`config.mk`:
```
export PLATFORM = ihp-sg13g2
export DESIGN_NAME = chunked_ripple_adder
export DESIGN_NICKNAME = d
export VERILOG_FILES = /design/src/rtl/chunked_ripple_adder.sv
export SDC_FILE = /design/constraint.sdc
export NUM_CORES = 1
export LEC_CHECK = 0
export BUFFER_PORTS_ARGS = -buffer_cell sg13g2_buf_2
export CORE_ASPECT_RATIO = 0.9
export CORE_UTILIZATION = 51
export CTS_CLUSTER_DIAMETER = 60
export DETAILED_ROUTE_END_ITERATION = 6
export GPL_TIMING_DRIVEN = 0
export PLACE_DENSITY = 0.85
export RECOVER_POWER = 100
export SLEW_MARGIN = 40
export SYNTH_ARGS = -nofsm -noshare
export SYNTH_HDL_FRONTEND = slang
export SYNTH_SLANG_ARGS = --single-unit
```
`constraint.sdc`:
```
create_clock -name CLK -period 1.2 [get_ports CLK]
set_input_delay 0.12 -clock CLK [delete_from_list [all_inputs] [get_ports CLK]]
set_output_delay 0.12 -clock CLK [all_outputs]
set_load 0.01 [all_outputs]
```
`src/rtl/chunked_ripple_adder.sv`:
```
// rtl/chunked_ripple_adder.sv - multi-cycle ripple-carry adder, CHUNK bits per clock, valid/ready on both sides
module chunked_ripple_adder #(
    parameter int WIDTH = 16,
    parameter int CHUNK = 4
) (
    input  logic             CLK,
    input  logic             RESET,
    input  logic             I_VALID,
    output logic             I_READY,
    input  logic [WIDTH-1:0] I0,
    input  logic [WIDTH-1:0] I1,
    input  logic             CIN,
    output logic             O_VALID,
    input  logic             O_READY,
    output logic [WIDTH-1:0] O,
    output logic             COUT,
    output logic             OVF
);

    localparam int NCH   = WIDTH / CHUNK;
    localparam int IDX_W = (NCH > 1) ? $clog2(NCH) : 1;
    localparam logic [IDX_W-1:0] LAST_IDX = IDX_W'(NCH - 1);

    typedef enum logic [1:0] {
        IDLE = 2'd0,
        BUSY = 2'd1,
        DONE = 2'd2
    } state_t;

    state_t           state;
    logic [IDX_W-1:0] idx;
    logic [WIDTH-1:0] a_reg;
    logic [WIDTH-1:0] b_reg;
    logic             carry;

    logic [CHUNK-1:0] a_chunk;
    logic [CHUNK-1:0] b_chunk;
    logic [CHUNK-1:0] s_chunk;
    logic             c_out;
    logic             c_msb;
    logic             accept;

    // A new operand pair may enter while idle, or while the held result is drained this cycle.
    assign I_READY = (state == IDLE) || ((state == DONE) && O_READY);
    assign O_VALID = (state == DONE);
    assign accept  = I_VALID && I_READY;

    // Select the operand slice for the chunk currently being added.
    always_comb begin
        a_chunk = '0;
        b_chunk = '0;
        for (int j = 0; j < NCH; j++) begin
            if (idx == IDX_W'(j)) begin
                a_chunk = a_reg[j*CHUNK +: CHUNK];
                b_chunk = b_reg[j*CHUNK +: CHUNK];
            end
        end
    end

    // One short carry chain per clock; the carry into the top bit of the slice
    // is recovered from the sum bit so the last chunk yields the signed overflow.
    assign {c_out, s_chunk} = {1'b0, a_chunk} + {1'b0, b_chunk} + {{CHUNK{1'b0}}, carry};
    assign c_msb            = a_chunk[CHUNK-1] ^ b_chunk[CHUNK-1] ^ s_chunk[CHUNK-1];

    // Control FSM and datapath registers; the result registers only move during BUSY.
    always_ff @(posedge CLK) begin
        if (RESET) begin
            state <= IDLE;
            idx   <= '0;
            a_reg <= '0;
            b_reg <= '0;
            carry <= 1'b0;
            O     <= '0;
            COUT  <= 1'b0;
            OVF   <= 1'b0;
        end else if (accept) begin
            a_reg <= I0;
            b_reg <= I1;
            carry <= CIN;
            idx   <= '0;
            state <= BUSY;
        end else begin
            case (state)
                BUSY: begin
                    for (int j = 0; j < NCH; j++) begin
                        if (idx == IDX_W'(j)) begin
                            O[j*CHUNK +: CHUNK] <= s_chunk;
                        end
                    end
                    carry <= c_out;
                    if (idx == LAST_IDX) begin
                        COUT  <= c_out;
                        OVF   <= c_msb ^ c_out;
                        idx   <= '0;
                        state <= DONE;
                    end else begin
                        idx <= idx + 1'b1;
                    end
                end
                DONE: begin
                    if (O_READY) begin
                        state <= IDLE;
                    end
                end
                IDLE: begin
                    state <= IDLE;
                end
                default: begin
                    state <= IDLE;
                end
            endcase
        end
    end

endmodule

```
`ihp-sg13g2_excerpts/config.mk`:
```
# From ihp-sg13g2/config.mk (excerpt)
# The design's config.mk overrides what is set with ?=.
export DONT_USE_CELLS += \
sg13g2_lgcp_1 \
sg13g2_sighold \
sg13g2_slgcp_1 \
sg13g2_dfrbp_2
export IO_PLACER_V ?= Metal2
export IO_PLACER_H ?= Metal3
export CORE_MARGIN ?= 17.5
export PLACE_DENSITY ?= 0.65
export MIN_ROUTING_LAYER    ?= Metal2
export MAX_ROUTING_LAYER    ?= Metal5
```
`ihp-sg13g2_excerpts/tech.lef`:
```
# From ihp-sg13g2/lef/sg13g2_tech.lef (excerpt)
LAYER Metal1
  TYPE ROUTING ;
  DIRECTION HORIZONTAL ;
  PITCH 0.42 ;
  WIDTH 0.16 ;
END Metal1
LAYER Metal2
  TYPE ROUTING ;
  DIRECTION VERTICAL ;
  PITCH 0.48 ;
  WIDTH 0.20 ;
END Metal2
LAYER Metal3
  TYPE ROUTING ;
  DIRECTION HORIZONTAL ;
  PITCH 0.42 ;
  WIDTH 0.20 ;
END Metal3
LAYER Metal4
  TYPE ROUTING ;
  DIRECTION VERTICAL ;
  PITCH 0.48 ;
  WIDTH 0.20 ;
END Metal4
LAYER Metal5
  TYPE ROUTING ;
  DIRECTION HORIZONTAL ;
  PITCH 0.42 ;
  WIDTH 0.20 ;
END Metal5
# From ihp-sg13g2/lef/sg13g2_stdcell.lef (excerpt)
SITE CoreSite
  CLASS CORE ;
  SIZE 0.48 BY 3.78 ;
END CoreSite
```
`ihp-sg13g2_excerpts/setRC.tcl`:
```
# From ihp-sg13g2/setRC.tcl (excerpt)
# kohm/um and pF/um, for estimates until the routed wires are extracted.
set_layer_rc -layer Metal2 -resistance 2.53519E-03 -capacitance 1.69121E-04
set_layer_rc -layer Metal3 -resistance 1.54329E-03 -capacitance 1.82832E-04
set_layer_rc -layer Metal4 -resistance 6.31424E-04 -capacitance 1.66454E-04
set_layer_rc -layer Metal5 -resistance 6.84051E-04 -capacitance 8.57431E-05
set_wire_rc -signal -resistance 2.07259E-03 -capacitance 1.73072E-04
set_wire_rc -clock -resistance 2.48603E-03 -capacitance 1.44812E-04
```
`ihp-sg13g2_excerpts/cells.lib`:
```
/* Parts of the Liberty data used for synthesis and timing (excerpt, values as in the source). It
   holds, for a selection of cell families, the type with the most total area after synthesis (run
   1). It also covers part of the worst setup path after synthesis (run 1). Delay tables are given
   for some arcs of that path. Of an arc's conditions, only those that set its delay on the path are
   kept. Everything else is left out. */
/* ihp-sg13g2/lib/sg13g2_stdcell_typ_1p20V_25C.lib */
library (sg13g2_stdcell_typ_1p20V_25C) {
  delay_model : table_lookup;
  capacitive_load_unit (1,pf);
  leakage_power_unit : "1pW";
  time_unit : "1ns";
  voltage_unit : "1V";
  input_threshold_pct_fall : 50;
  input_threshold_pct_rise : 50;
  nom_temperature : 25;
  nom_voltage : 1.2;
  output_threshold_pct_fall : 50;
  output_threshold_pct_rise : 50;
  slew_lower_threshold_pct_fall : 20;
  slew_lower_threshold_pct_rise : 20;
  slew_upper_threshold_pct_fall : 80;
  slew_upper_threshold_pct_rise : 80;
  operating_conditions (sg13g2_stdcell_typ_1p20V_25C) {
    process : 1;
    temperature : 25;
    voltage : 1.2;
  }
  lu_table_template (TIMING_DELAY_7x7ds1) {
    variable_1 : input_net_transition;
    variable_2 : total_output_net_capacitance;
  }
  cell (sg13g2_a21oi_1) {
    area : 9.072;
    cell_leakage_power : 114.477;
    pin (Y) {
      direction : "output";
      function : "!((A1*A2)+B1)";
    }
    pin (A1) {
      direction : "input";
      capacitance : 0.00301392;
      rise_capacitance : 0.00298592;
      fall_capacitance : 0.00304192;
    }
    pin (A2) {
      direction : "input";
      capacitance : 0.00304949;
      rise_capacitance : 0.00309582;
      fall_capacitance : 0.00300316;
    }
    pin (B1) {
      direction : "input";
      capacitance : 0.00287829;
      rise_capacitance : 0.0029488;
      fall_capacitance : 0.00280779;
    }
  }
  cell (sg13g2_a221oi_1) {
    area : 14.5152;
    pin (Y) {
      direction : "output";
      function : "!((A1*A2)+(B1*B2)+C1)";
      timing () {
        related_pin : "B2";
        timing_sense : negative_unate;
        timing_type : combinational;
        when : "(A1 * !A2 * B1 * !C1)";
        cell_rise (TIMING_DELAY_7x7ds1) {
          index_1 ("0.0186, 0.0966, 0.174, 0.3294, 0.6408, 1.263, 2.5074");
          index_2 ("0.001, 0.0234, 0.039, 0.0648, 0.108, 0.18, 0.3");
          values ( \
            "0.107336, 0.3069, 0.444153, 0.670791, 1.05023, 1.68157, 2.73412", \
            "0.136267, 0.33759, 0.475176, 0.70241, 1.08132, 1.71433, 2.76564", \
            "0.157489, 0.364341, 0.502094, 0.729024, 1.10886, 1.74051, 2.79396", \
            "0.190059, 0.415989, 0.55627, 0.784059, 1.16386, 1.79589, 2.8489", \
            "0.23475, 0.5061, 0.657984, 0.894278, 1.27707, 1.90975, 2.9628", \
            "0.292029, 0.639331, 0.81966, 1.08393, 1.48967, 2.13348, 3.18669", \
            "0.375875, 0.83052, 1.06028, 1.38107, 1.84952, 2.54799, 3.6347" \
          );
        }
      }
    }
    pin (A1) {
      direction : "input";
      capacitance : 0.00296655;
      rise_capacitance : 0.00294125;
      fall_capacitance : 0.00299185;
    }
    pin (A2) {
      direction : "input";
      capacitance : 0.00300247;
      rise_capacitance : 0.00305076;
      fall_capacitance : 0.00295419;
    }
    pin (B1) {
      direction : "input";
      capacitance : 0.00292453;
      rise_capacitance : 0.00291621;
      fall_capacitance : 0.00293285;
    }
    pin (B2) {
      direction : "input";
      capacitance : 0.00302059;
      rise_capacitance : 0.00308525;
      fall_capacitance : 0.00295594;
    }
    pin (C1) {
      direction : "input";
      capacitance : 0.0028559;
      rise_capacitance : 0.00293337;
      fall_capacitance : 0.00277843;
    }
  }
  cell (sg13g2_buf_16) {
    area : 45.36;
    pin (X) {
      direction : "output";
      function : "A";
      timing () {
        related_pin : "A";
        timing_sense : positive_unate;
        timing_type : combinational;
        cell_fall (TIMING_DELAY_7x7ds1) {
          index_1 ("0.0186, 0.0966, 0.174, 0.3294, 0.6408, 1.263, 2.5074");
          index_2 ("0.001, 0.3744, 0.624, 1.0368, 1.728, 2.88, 4.8");
          values ( \
            "0.0631229, 0.12956, 0.165312, 0.223308, 0.320019, 0.480939, 0.749005", \
            "0.100157, 0.167888, 0.203552, 0.261638, 0.358405, 0.519348, 0.78702", \
            "0.124746, 0.194519, 0.230303, 0.288416, 0.385101, 0.546034, 0.813954", \
            "0.160312, 0.234926, 0.270804, 0.328902, 0.425571, 0.586231, 0.854067", \
            "0.208986, 0.292811, 0.329244, 0.386726, 0.482565, 0.643289, 0.910704", \
            "0.26891, 0.367907, 0.406347, 0.464199, 0.560185, 0.719694, 0.985989", \
            "0.346639, 0.465055, 0.50836, 0.569306, 0.66554, 0.826143, 1.0922" \
          );
        }
      }
    }
    pin (A) {
      direction : "input";
      capacitance : 0.0170499;
      rise_capacitance : 0.0173358;
      fall_capacitance : 0.016764;
    }
  }
  cell (sg13g2_dfrbpq_1) {
    area : 48.9888;
    cell_leakage_power : 510.516;
    pin (Q) {
      direction : "output";
      function : "IQ";
    }
    pin (CLK) {
      direction : "input";
      capacitance : 0.00276968;
      rise_capacitance : 0.00296935;
      fall_capacitance : 0.00253673;
    }
    pin (D) {
      direction : "input";
      capacitance : 0.00141962;
      rise_capacitance : 0.00140953;
      fall_capacitance : 0.00142972;
    }
    pin (RESET_B) {
      direction : "input";
      capacitance : 0.00508666;
      rise_capacitance : 0.00509659;
      fall_capacitance : 0.00507838;
    }
    ff (IQ,IQN) {
      clear : "RESET_B'";
      clocked_on : "CLK";
      next_state : "D";
    }
  }
  cell (sg13g2_mux4_1) {
    area : 38.1024;
    cell_leakage_power : 464.975;
    pin (X) {
      direction : "output";
      function : "(A0*(!S0*!S1))+(A1*(S0*!S1))+(A2*(!S0*S1))+(A3*(S0*S1))";
      timing () {
        related_pin : "S0";
        timing_sense : negative_unate;
        timing_type : combinational;
        when : "(A2 * !A3 * S1)";
        cell_rise (TIMING_DELAY_7x7ds1) {
          index_1 ("0.0186, 0.0966, 0.174, 0.3294, 0.6408, 1.263, 2.5074");
          index_2 ("0.001, 0.0234, 0.039, 0.0648, 0.108, 0.18, 0.3");
          values ( \
            "0.175779, 0.256402, 0.301511, 0.373926, 0.494211, 0.694209, 1.02728", \
            "0.21308, 0.294029, 0.338883, 0.411314, 0.532334, 0.731548, 1.06431", \
            "0.238237, 0.318773, 0.363891, 0.436381, 0.556708, 0.756573, 1.09035", \
            "0.275811, 0.356416, 0.401294, 0.473722, 0.594029, 0.793962, 1.12679", \
            "0.329027, 0.40965, 0.454814, 0.527097, 0.647316, 0.847113, 1.1798", \
            "0.400326, 0.482234, 0.526959, 0.59931, 0.719753, 0.919616, 1.25221", \
            "0.490342, 0.573973, 0.618512, 0.691125, 0.811876, 1.01172, 1.34459" \
          );
        }
      }
    }
    pin (A0) {
      direction : "input";
      capacitance : 0.0027824;
      rise_capacitance : 0.00282588;
      fall_capacitance : 0.00273892;
    }
    pin (A1) {
      direction : "input";
      capacitance : 0.00275974;
      rise_capacitance : 0.00280055;
      fall_capacitance : 0.00271894;
    }
    pin (A2) {
      direction : "input";
      capacitance : 0.00278105;
      rise_capacitance : 0.0028228;
      fall_capacitance : 0.0027393;
    }
    pin (A3) {
      direction : "input";
      capacitance : 0.00284281;
      rise_capacitance : 0.00288339;
      fall_capacitance : 0.00280222;
    }
    pin (S0) {
      direction : "input";
      capacitance : 0.00824878;
      rise_capacitance : 0.00983066;
      fall_capacitance : 0.0066669;
    }
    pin (S1) {
      direction : "input";
      capacitance : 0.00501805;
      rise_capacitance : 0.0050733;
      fall_capacitance : 0.0049628;
    }
  }
  cell (sg13g2_nand2_1) {
    area : 7.2576;
    cell_leakage_power : 81.2456;
    pin (Y) {
      direction : "output";
      function : "!(A*B)";
    }
    pin (A) {
      direction : "input";
      capacitance : 0.00288593;
      rise_capacitance : 0.00292764;
      fall_capacitance : 0.00284422;
    }
    pin (B) {
      direction : "input";
      capacitance : 0.00297812;
      rise_capacitance : 0.00309603;
      fall_capacitance : 0.0028602;
    }
  }
  cell (sg13g2_nor3_1) {
    area : 9.072;
    cell_leakage_power : 95.0841;
    pin (Y) {
      direction : "output";
      function : "!(A+B+C)";
    }
    pin (A) {
      direction : "input";
      capacitance : 0.00301098;
      rise_capacitance : 0.00297013;
      fall_capacitance : 0.00305182;
    }
    pin (B) {
      direction : "input";
      capacitance : 0.00302226;
      rise_capacitance : 0.00301265;
      fall_capacitance : 0.00303188;
    }
    pin (C) {
      direction : "input";
      capacitance : 0.00289876;
      rise_capacitance : 0.00297618;
      fall_capacitance : 0.00282134;
    }
  }
}
```
[Use of the excerpt's cells after synthesis (run 1)]
Cells by type
  dfrbpq_1: count 55, area 2694.4 um^2
  nand2_1: count 71, area 515.3 um^2
  a21oi_1: count 52, area 471.7 um^2
  mux4_1: count 8, area 304.8 um^2
  nor3_1: count 17, area 154.2 um^2
  a221oi_1: count 6, area 87.1 um^2
  buf_16: count 1, area 45.4 um^2
  other types (26): count 104, area 1025.1 um^2
  all cells: count 314, area 5298.0 um^2

[Worst setup path after synthesis (run 1), arc by arc]
No wires, ideal clock.
Launch
  path type: register to register
  clock arrival at the launching flip-flop: 0.0000 ns
Arc by arc
  dfrbpq_1: timing arc CLK to Q, edges rise to fall, input transition 0.0000 ns, load capacitance 0.0084 pF, cell delay 0.1635 ns
  buf_8: timing arc A to X, edges fall to fall, input transition 0.0358 ns, load capacitance 0.0434 pF, cell delay 0.0862 ns
  buf_16: timing arc A to X, edges fall to fall, input transition 0.0322 ns, load capacitance 0.0498 pF, cell delay 0.0783 ns
  mux4_1: timing arc S0 to X, edges fall to rise, input transition 0.0257 ns, load capacitance 0.0316 pF, cell delay 0.2836 ns
  inv_4: timing arc A to Y, edges rise to fall, input transition 0.1444 ns, load capacitance 0.0178 pF, cell delay 0.0553 ns
  a221oi_1: timing arc B2 to Y, edges fall to rise, input transition 0.0396 ns, load capacitance 0.0146 pF, cell delay 0.2366 ns
  mux2_1: timing arc S to X, edges rise to fall, input transition 0.2495 ns, load capacitance 0.0030 pF, cell delay 0.2141 ns
  a21oi_1: timing arc A1 to Y, edges fall to rise, input transition 0.0366 ns, load capacitance 0.0014 pF, cell delay 0.0553 ns
At the end point
  arrival time: 1.1728 ns
  required time: 1.0738 ns
  setup slack: -0.0990 ns

==> results of run 1 <==
[worst max-delay path, cell delays in order (launching register included)]
cell and delay, ps:
sg13g2_dfrbpq_2 200, sg13g2_buf_8 90, sg13g2_buf_2 90, sg13g2_mux4_1 260, sg13g2_a22oi_1 230, sg13g2_a21o_1 220, sg13g2_a221oi_1 120, sg13g2_or4_1 200
[placed cells by master, fill, tap and decap left out, drive strengths merged, types with 5 or more instances in the layout]
| cell type | count |
|---|---|
| a21oi | 52 |
| xnor2 | 5 |
| nor2 | 9 |
| a21o | 5 |
| buf | 139 |
| tiehi | 55 |
| a221oi | 6 |
| nor3 | 18 |
| mux4 | 8 |
| dfrbpq | 55 |
| nand2 | 71 |
| o21ai | 10 |
| nand3 | 13 |
| inv | 10 |
[area by class of cell]
| type | count | share of cell area [%] |
|---|---|---|
| Sequential cell | 55 | 39.0 |
| Clock inverter | 1 | 0.0788 |
| Clock buffer | 9 | 1.89 |
| Multi-Input combinational cell | 228 | 35.1 |
| Inverter | 9 | 0.814 |
| Buffer | 16 | 2.57 |
| Tie cell | 55 | 5.78 |
| Timing Repair Buffer | 114 | 14.7 |
[worst max-delay path by stage]
stage | startpoint | endpoint | cells after the start
floorplan | idx[0] | OVF | 7
global placement | idx[0] | OVF | 7
detailed placement | idx[0] | carry | 10
CTS | idx[0] | O[15] | 10
global route | idx[0] | O[2] | 11
finish | idx[0] | O[15] | 7
[through the flow]
step           setup WS, ps  instance area [um2]  std cells
6_report               -312                 6910        487
4_1_cts                -240                 6740        469
2_1_floorplan         -85.8                 5700        368
3_3_place_gp           -236                 6210        424
3_5_place_dp           -739                 6330        440
5_1_grt                -369                 6910        487
[logic make-up (layout without fill, tap and decap cells)]
kind of cell | Yosys count | count (layout) | synth area share [%]
AO/OA/AOI/OAI | 74 | 74 | 13.7
XOR/XNOR | 9 | 9 | 2.47
buffers and inverters | 30 | 149 | 5.14
flip-flops | 55 | 55 | 50.9
multiplexers | 9 | 9 | 6.10
other | 1 | 55 | 0.137
AND/OR/NAND/NOR | 136 | 136 | 21.6
[timing repair]
action / CTS / global route
pin swaps: 21 / 18
gates resized for setup: 24 / 20
endpoints found under the hold margin: 0 / 0
endpoints found under the setup margin: 46 / 45
setup buffers: 24 / 18
[layer usage]
layer | up-vias | GRT usage, %
Metal1 | 1442 | -
Metal2 | 1306 | 21.6
Metal3 | 100 | 12.5
Metal4 | 2 | 0.121
Metal5 | - | 0
[power breakdown]
group / total [uW] / internal [uW] / switching (uW)
clock: 655 / 279 / 375
combinational: 484 / 224 / 260
sequential: 2600 / 2570 / 30.5
==> flow_summary.yaml, run 1 <==
timing:
  min_period_over_period_pct: 126
  fin_tns_setup_ps: -3950
  relSlewSlack_pct: 88.0
  clock.fmax_mhz: 661
  max_slew.worst_pin.slew_ps: 301
  fanout_violations: 0
  unrepaired_setup_endpoints_after_global_routing: "true"
  final.min_clock_period_ps: 1510
  worst_setup_slack_final_ps: -312
  report.final.slew_viol_count: 0
  final-hold-violation-count: 0
  worst_hold_slack_ps: 51.8
  report.final.setup_viol: 19
  finClkSkew_ps: 6.27
die:
  std_cell_rows: 25
  dieWidth_um: 142
  die_area_um2: 18800
  floorplan.tapcells: 0
  ioPinCount: 57
  initial_core_util_pct: 52.4
  coreArea_um2: 10100
  floorplan.die.height_um: 132
critical_path:
  cp_max_fo: 5
  rr_endpoint: "O[15]"
  critical_path_class: "register to register"
  r2r_path_start: "idx[0]"
  worstRegToRegCells: 7
  critPathCaptureType: "register"
  cp_data_required_time_ps: 1320
  reg2reg_slack_ps: -310
  worstSetupStartpointType: "register"
  critical_path_arrival_ps: 1630
clock_tree:
  clock_tree.htree_level_count: 3
  clk_latency_ps: 230
  ctsHoldBuffers: 0
  cts-root-to-sink-buffers: 2
  tritoncts.num_buffers: 9
  clkTransAtPathRegs_ps: 50
  cts_tree: "done"
  cts_root_buf: "sg13g2_buf_4"
  numClockSinks: 55
global_routing:
  grt_start_max_net_pins: 9
  first_global_vias: 2779
  global_route.usage.total_pct: 8.32
  antenna_found_initial: 0
  grt_pass1_wl_mm: 17.7
  grt_overflow_total: 0
synth:
  syn-cell-area_um2: 5300
  ys.flop_type: "sg13g2_dfrbpq_1"
  ys_types: 33
  synth.yosys.seq_area_share_pct: 50.9
  cell_taking_the_most_area_after_synthesis: "sg13g2_dfrbpq_1"
  ys_warns: 1
  ys_top_cells_by_area: "sg13g2_dfrbpq_1 (51%), sg13g2_nand2_1 (9.7%), sg13g2_a21oi_1 (8.9%)"
  synthTopCellsByCount: "sg13g2_nand2_1 (71), sg13g2_dfrbpq_1 (55), sg13g2_a21oi_1 (52), sg13g2_nor3_1 (17), sg13g2_buf_1 (16)"
  postSynthAreaPerCell_um2: 16.9
  netlist.area_leader.share_pct: 50.9
  synth-seq-cells: 55
  syn-instance-count: 314
  yosys.cell_count.top_type: "sg13g2_nand2_1"
route:
  drt-wirelength-per-cell_um: 24.2
  routed_metal3_length_mm: 4.83
  drt_iter0_drc: 163
  drt-vias-per-instance: 5.85
  route.metal4.wl_um: 609
  highest-signal-layer: "Metal5"
  route.detailed.drc: 0
  antenna_violating_nets_post_route: 0
  totalWireLength_mm: 11.8
  wl_metal2_mm: 6.29
  drt_first_pass_iters: 4
  detailroute.via_count: 2850
power:
  fin_total_pwr_uw: 3740
  powerDensity_nw_per_um2: 542
  leakagePower_uw: 0.237
  max-vdd-ir-drop_mv: 7.36
place:
  gpl.final_weighted_congestion: 0.521
  dp_hpwl_mm: 8.43
  buffer_ports.inserted: 56
finish:
  drive_gt1_share_pct: 19.1
  antennaDiodeCount: 0
  area_growth_syn_to_layout_pct: 30.4
  design.final.nets: 525
  fillCellCount: 490
  multi_input_area_um2: 2430
  sequential_cell_area_um2: 2700
  finalCoreUtilization_pct: 68.3
hold_path:
  min_delay_path_depth: 3
  holdCritPathClass: "input port to register"
  whs_endpoint: "b_reg[14]"
  min-delay-start: "I1[14]"
status:
  violated_checks: "negative setup slack"
  result_of_the_run: "complete, but fails checks"
run:
  cap_viol_max_count: 0
Note: power is estimated with default switching activity, not from simulation.
==> inputs of run 2 (changes only) <==
==> constraint.sdc (replaced) <==
create_clock -name CLK -period 1.2 [get_ports CLK]
set_input_delay 0.3 -clock CLK [delete_from_list [all_inputs] [get_ports CLK]]
set_output_delay 0.3 -clock CLK [all_outputs]
set_load 0.01 [all_outputs]
==> run 2 against run 1 <==
Against the previous run:
- the run still ends with negative setup slack unresolved
- combinational power is essentially flat
- register-to-register slack about the same
- global-route usage unchanged
- critical path type unchanged
- critical endpoint unchanged
- sequential share of layout area about the same
==> flow_summary.yaml, run 2 (same netlist as run 1, synthesis figures left out) <==
status:
  result_of_the_run: "complete, but fails checks"
  violated_checks: "negative setup slack"
global_routing:
  first_global_vias: 2779
  antenna_found_initial: 0
  global_route.usage.total_pct: 8.32
  grt_overflow_total: 0
  grt_start_max_net_pins: 9
  grt_pass1_wl_mm: 17.7
timing:
  final.min_clock_period_ps: 1510
  report.final.slew_viol_count: 0
  fin_tns_setup_ps: -3950
  final-hold-violation-count: 0
  relSlewSlack_pct: 88.0
  worst_hold_slack_ps: 232
  min_period_over_period_pct: 126
  clock.fmax_mhz: 661
  report.final.setup_viol: 19
  finClkSkew_ps: 6.33
  max_slew.worst_pin.slew_ps: 301
  fanout_violations: 0
  unrepaired_setup_endpoints_after_global_routing: "true"
  worst_setup_slack_final_ps: -313
route:
  drt_iter0_drc: 165
  highest-signal-layer: "Metal5"
  drt_first_pass_iters: 4
  drt-vias-per-instance: 5.85
  totalWireLength_mm: 11.7
  routed_metal3_length_mm: 4.83
  wl_metal2_mm: 6.23
  drt-wirelength-per-cell_um: 24.1
  detailroute.via_count: 2847
  route.metal4.wl_um: 644
  antenna_violating_nets_post_route: 0
  route.detailed.drc: 0
die:
  die_area_um2: 18800
  ioPinCount: 57
  floorplan.die.height_um: 132
  floorplan.tapcells: 0
  coreArea_um2: 10100
  initial_core_util_pct: 52.4
  std_cell_rows: 25
  dieWidth_um: 142
power:
  fin_total_pwr_uw: 3740
  leakagePower_uw: 0.237
  powerDensity_nw_per_um2: 541
  max-vdd-ir-drop_mv: 7.34
clock_tree:
  cts_root_buf: "sg13g2_buf_4"
  clkTransAtPathRegs_ps: 50
  ctsHoldBuffers: 0
  clock_tree.htree_level_count: 3
  tritoncts.num_buffers: 9
  cts_tree: "done"
  clk_latency_ps: 230
  numClockSinks: 55
  cts-root-to-sink-buffers: 2
critical_path:
  cp_max_fo: 5
  crit_chain: "buf_8, buf_2, mux4_1, a22oi_1, a21o_1, a221oi_1, or4_1"
  cpMaxStageDelayCell: "sg13g2_mux4_1"
  critical_path_arrival_ps: 1640
  cpPeakStageDelay_ps: 260
  worstSetupStartpointType: "register"
  cp_data_required_time_ps: 1320
  critPathCaptureType: "register"
  critical_path_class: "register to register"
finish:
  mostFrequentLayoutCell: "sg13g2_nand2_1"
  layout.cells.most_common_list: "sg13g2_nand2_1 (71), sg13g2_buf_1 (68), sg13g2_tiehi (55), sg13g2_dfrbpq_1 (53), sg13g2_buf_2 (53)"
  design.final.nets: 525
  area_growth_syn_to_layout_pct: 30.4
  drive_gt1_share_pct: 19.3
  antennaDiodeCount: 0
place:
  buffer_ports.inserted: 56
  gpl.final_weighted_congestion: 0.521
  dp_hpwl_mm: 8.43
hold_path:
  holdCritPathClass: "input port to register"
run:
  cap_viol_max_count: 0
[run 2: changes by cell type in the layout (fill, tap and decap cells not counted)]
| cell | before | now |
|---|---|---|
| sg13g2_buf_1 | 69 | 68 |
| sg13g2_buf_2 | 52 | 53 |
[run 2: path summary, 6_finish.rpt]
check,startpoint,endpoint,slack (ps),cells past startpoint
hold / removal,I1[14],b_reg[14],230,3
setup reg to reg,idx[0],O[15],-310,7
hold reg to reg,b_reg[1],b_reg[1],300,2
setup / recovery,idx[0],O[15],-310,7
[run 2: routing by layer]
layer | track usage, % | vias to the layer above
Metal1 | - | 1442
Metal2 | 21.6 | 1304
Metal3 | 12.5 | 99
Metal4 | 0.121 | 2
Metal5 | 0 | -
[run 2: layout make-up]
class	count	area [um2]
repair buffers	114	1020
clock inverters	1	5.44
fillers	490	3200
plain buffers	16	178
multi-input cells	228	2430
flip-flops and latches	55	2700
clock buffers	9	131
inverters	9	56.2
tie cells	55	399
[run 2: metrics by stage]
step	setup WS [ps]	utilization, %	instance area (um2)	std cells
3_3_place_gp	-236	61.4	6210	424
4_1_cts	-240	66.6	6740	469
5_1_grt	-369	68.3	6910	487
3_5_place_dp	-739	62.6	6330	440
6_report	-313	68.3	6910	487
2_1_floorplan	-85.8	-	5700	368
[run 2: repair_timing]
item,in CTS,in global routing
pin swaps,21,18
endpoints found under the setup margin,46,45
setup buffers,24,18
resized for setup,24,20
[run 2: power breakdown]
group          switching, uW  internal, uW
Sequential              30.5          2570
Clock                    374           279
Combinational            259           224
[run 2: critical path, delay by kind of cell (launching register included)]
family	cells	cell delay [ps]
buffers and inverters	2	180
DFF	1	200
muxes	1	260
AOI/OAI and AO/OA	3	570
and+or+nand+nor	1	200
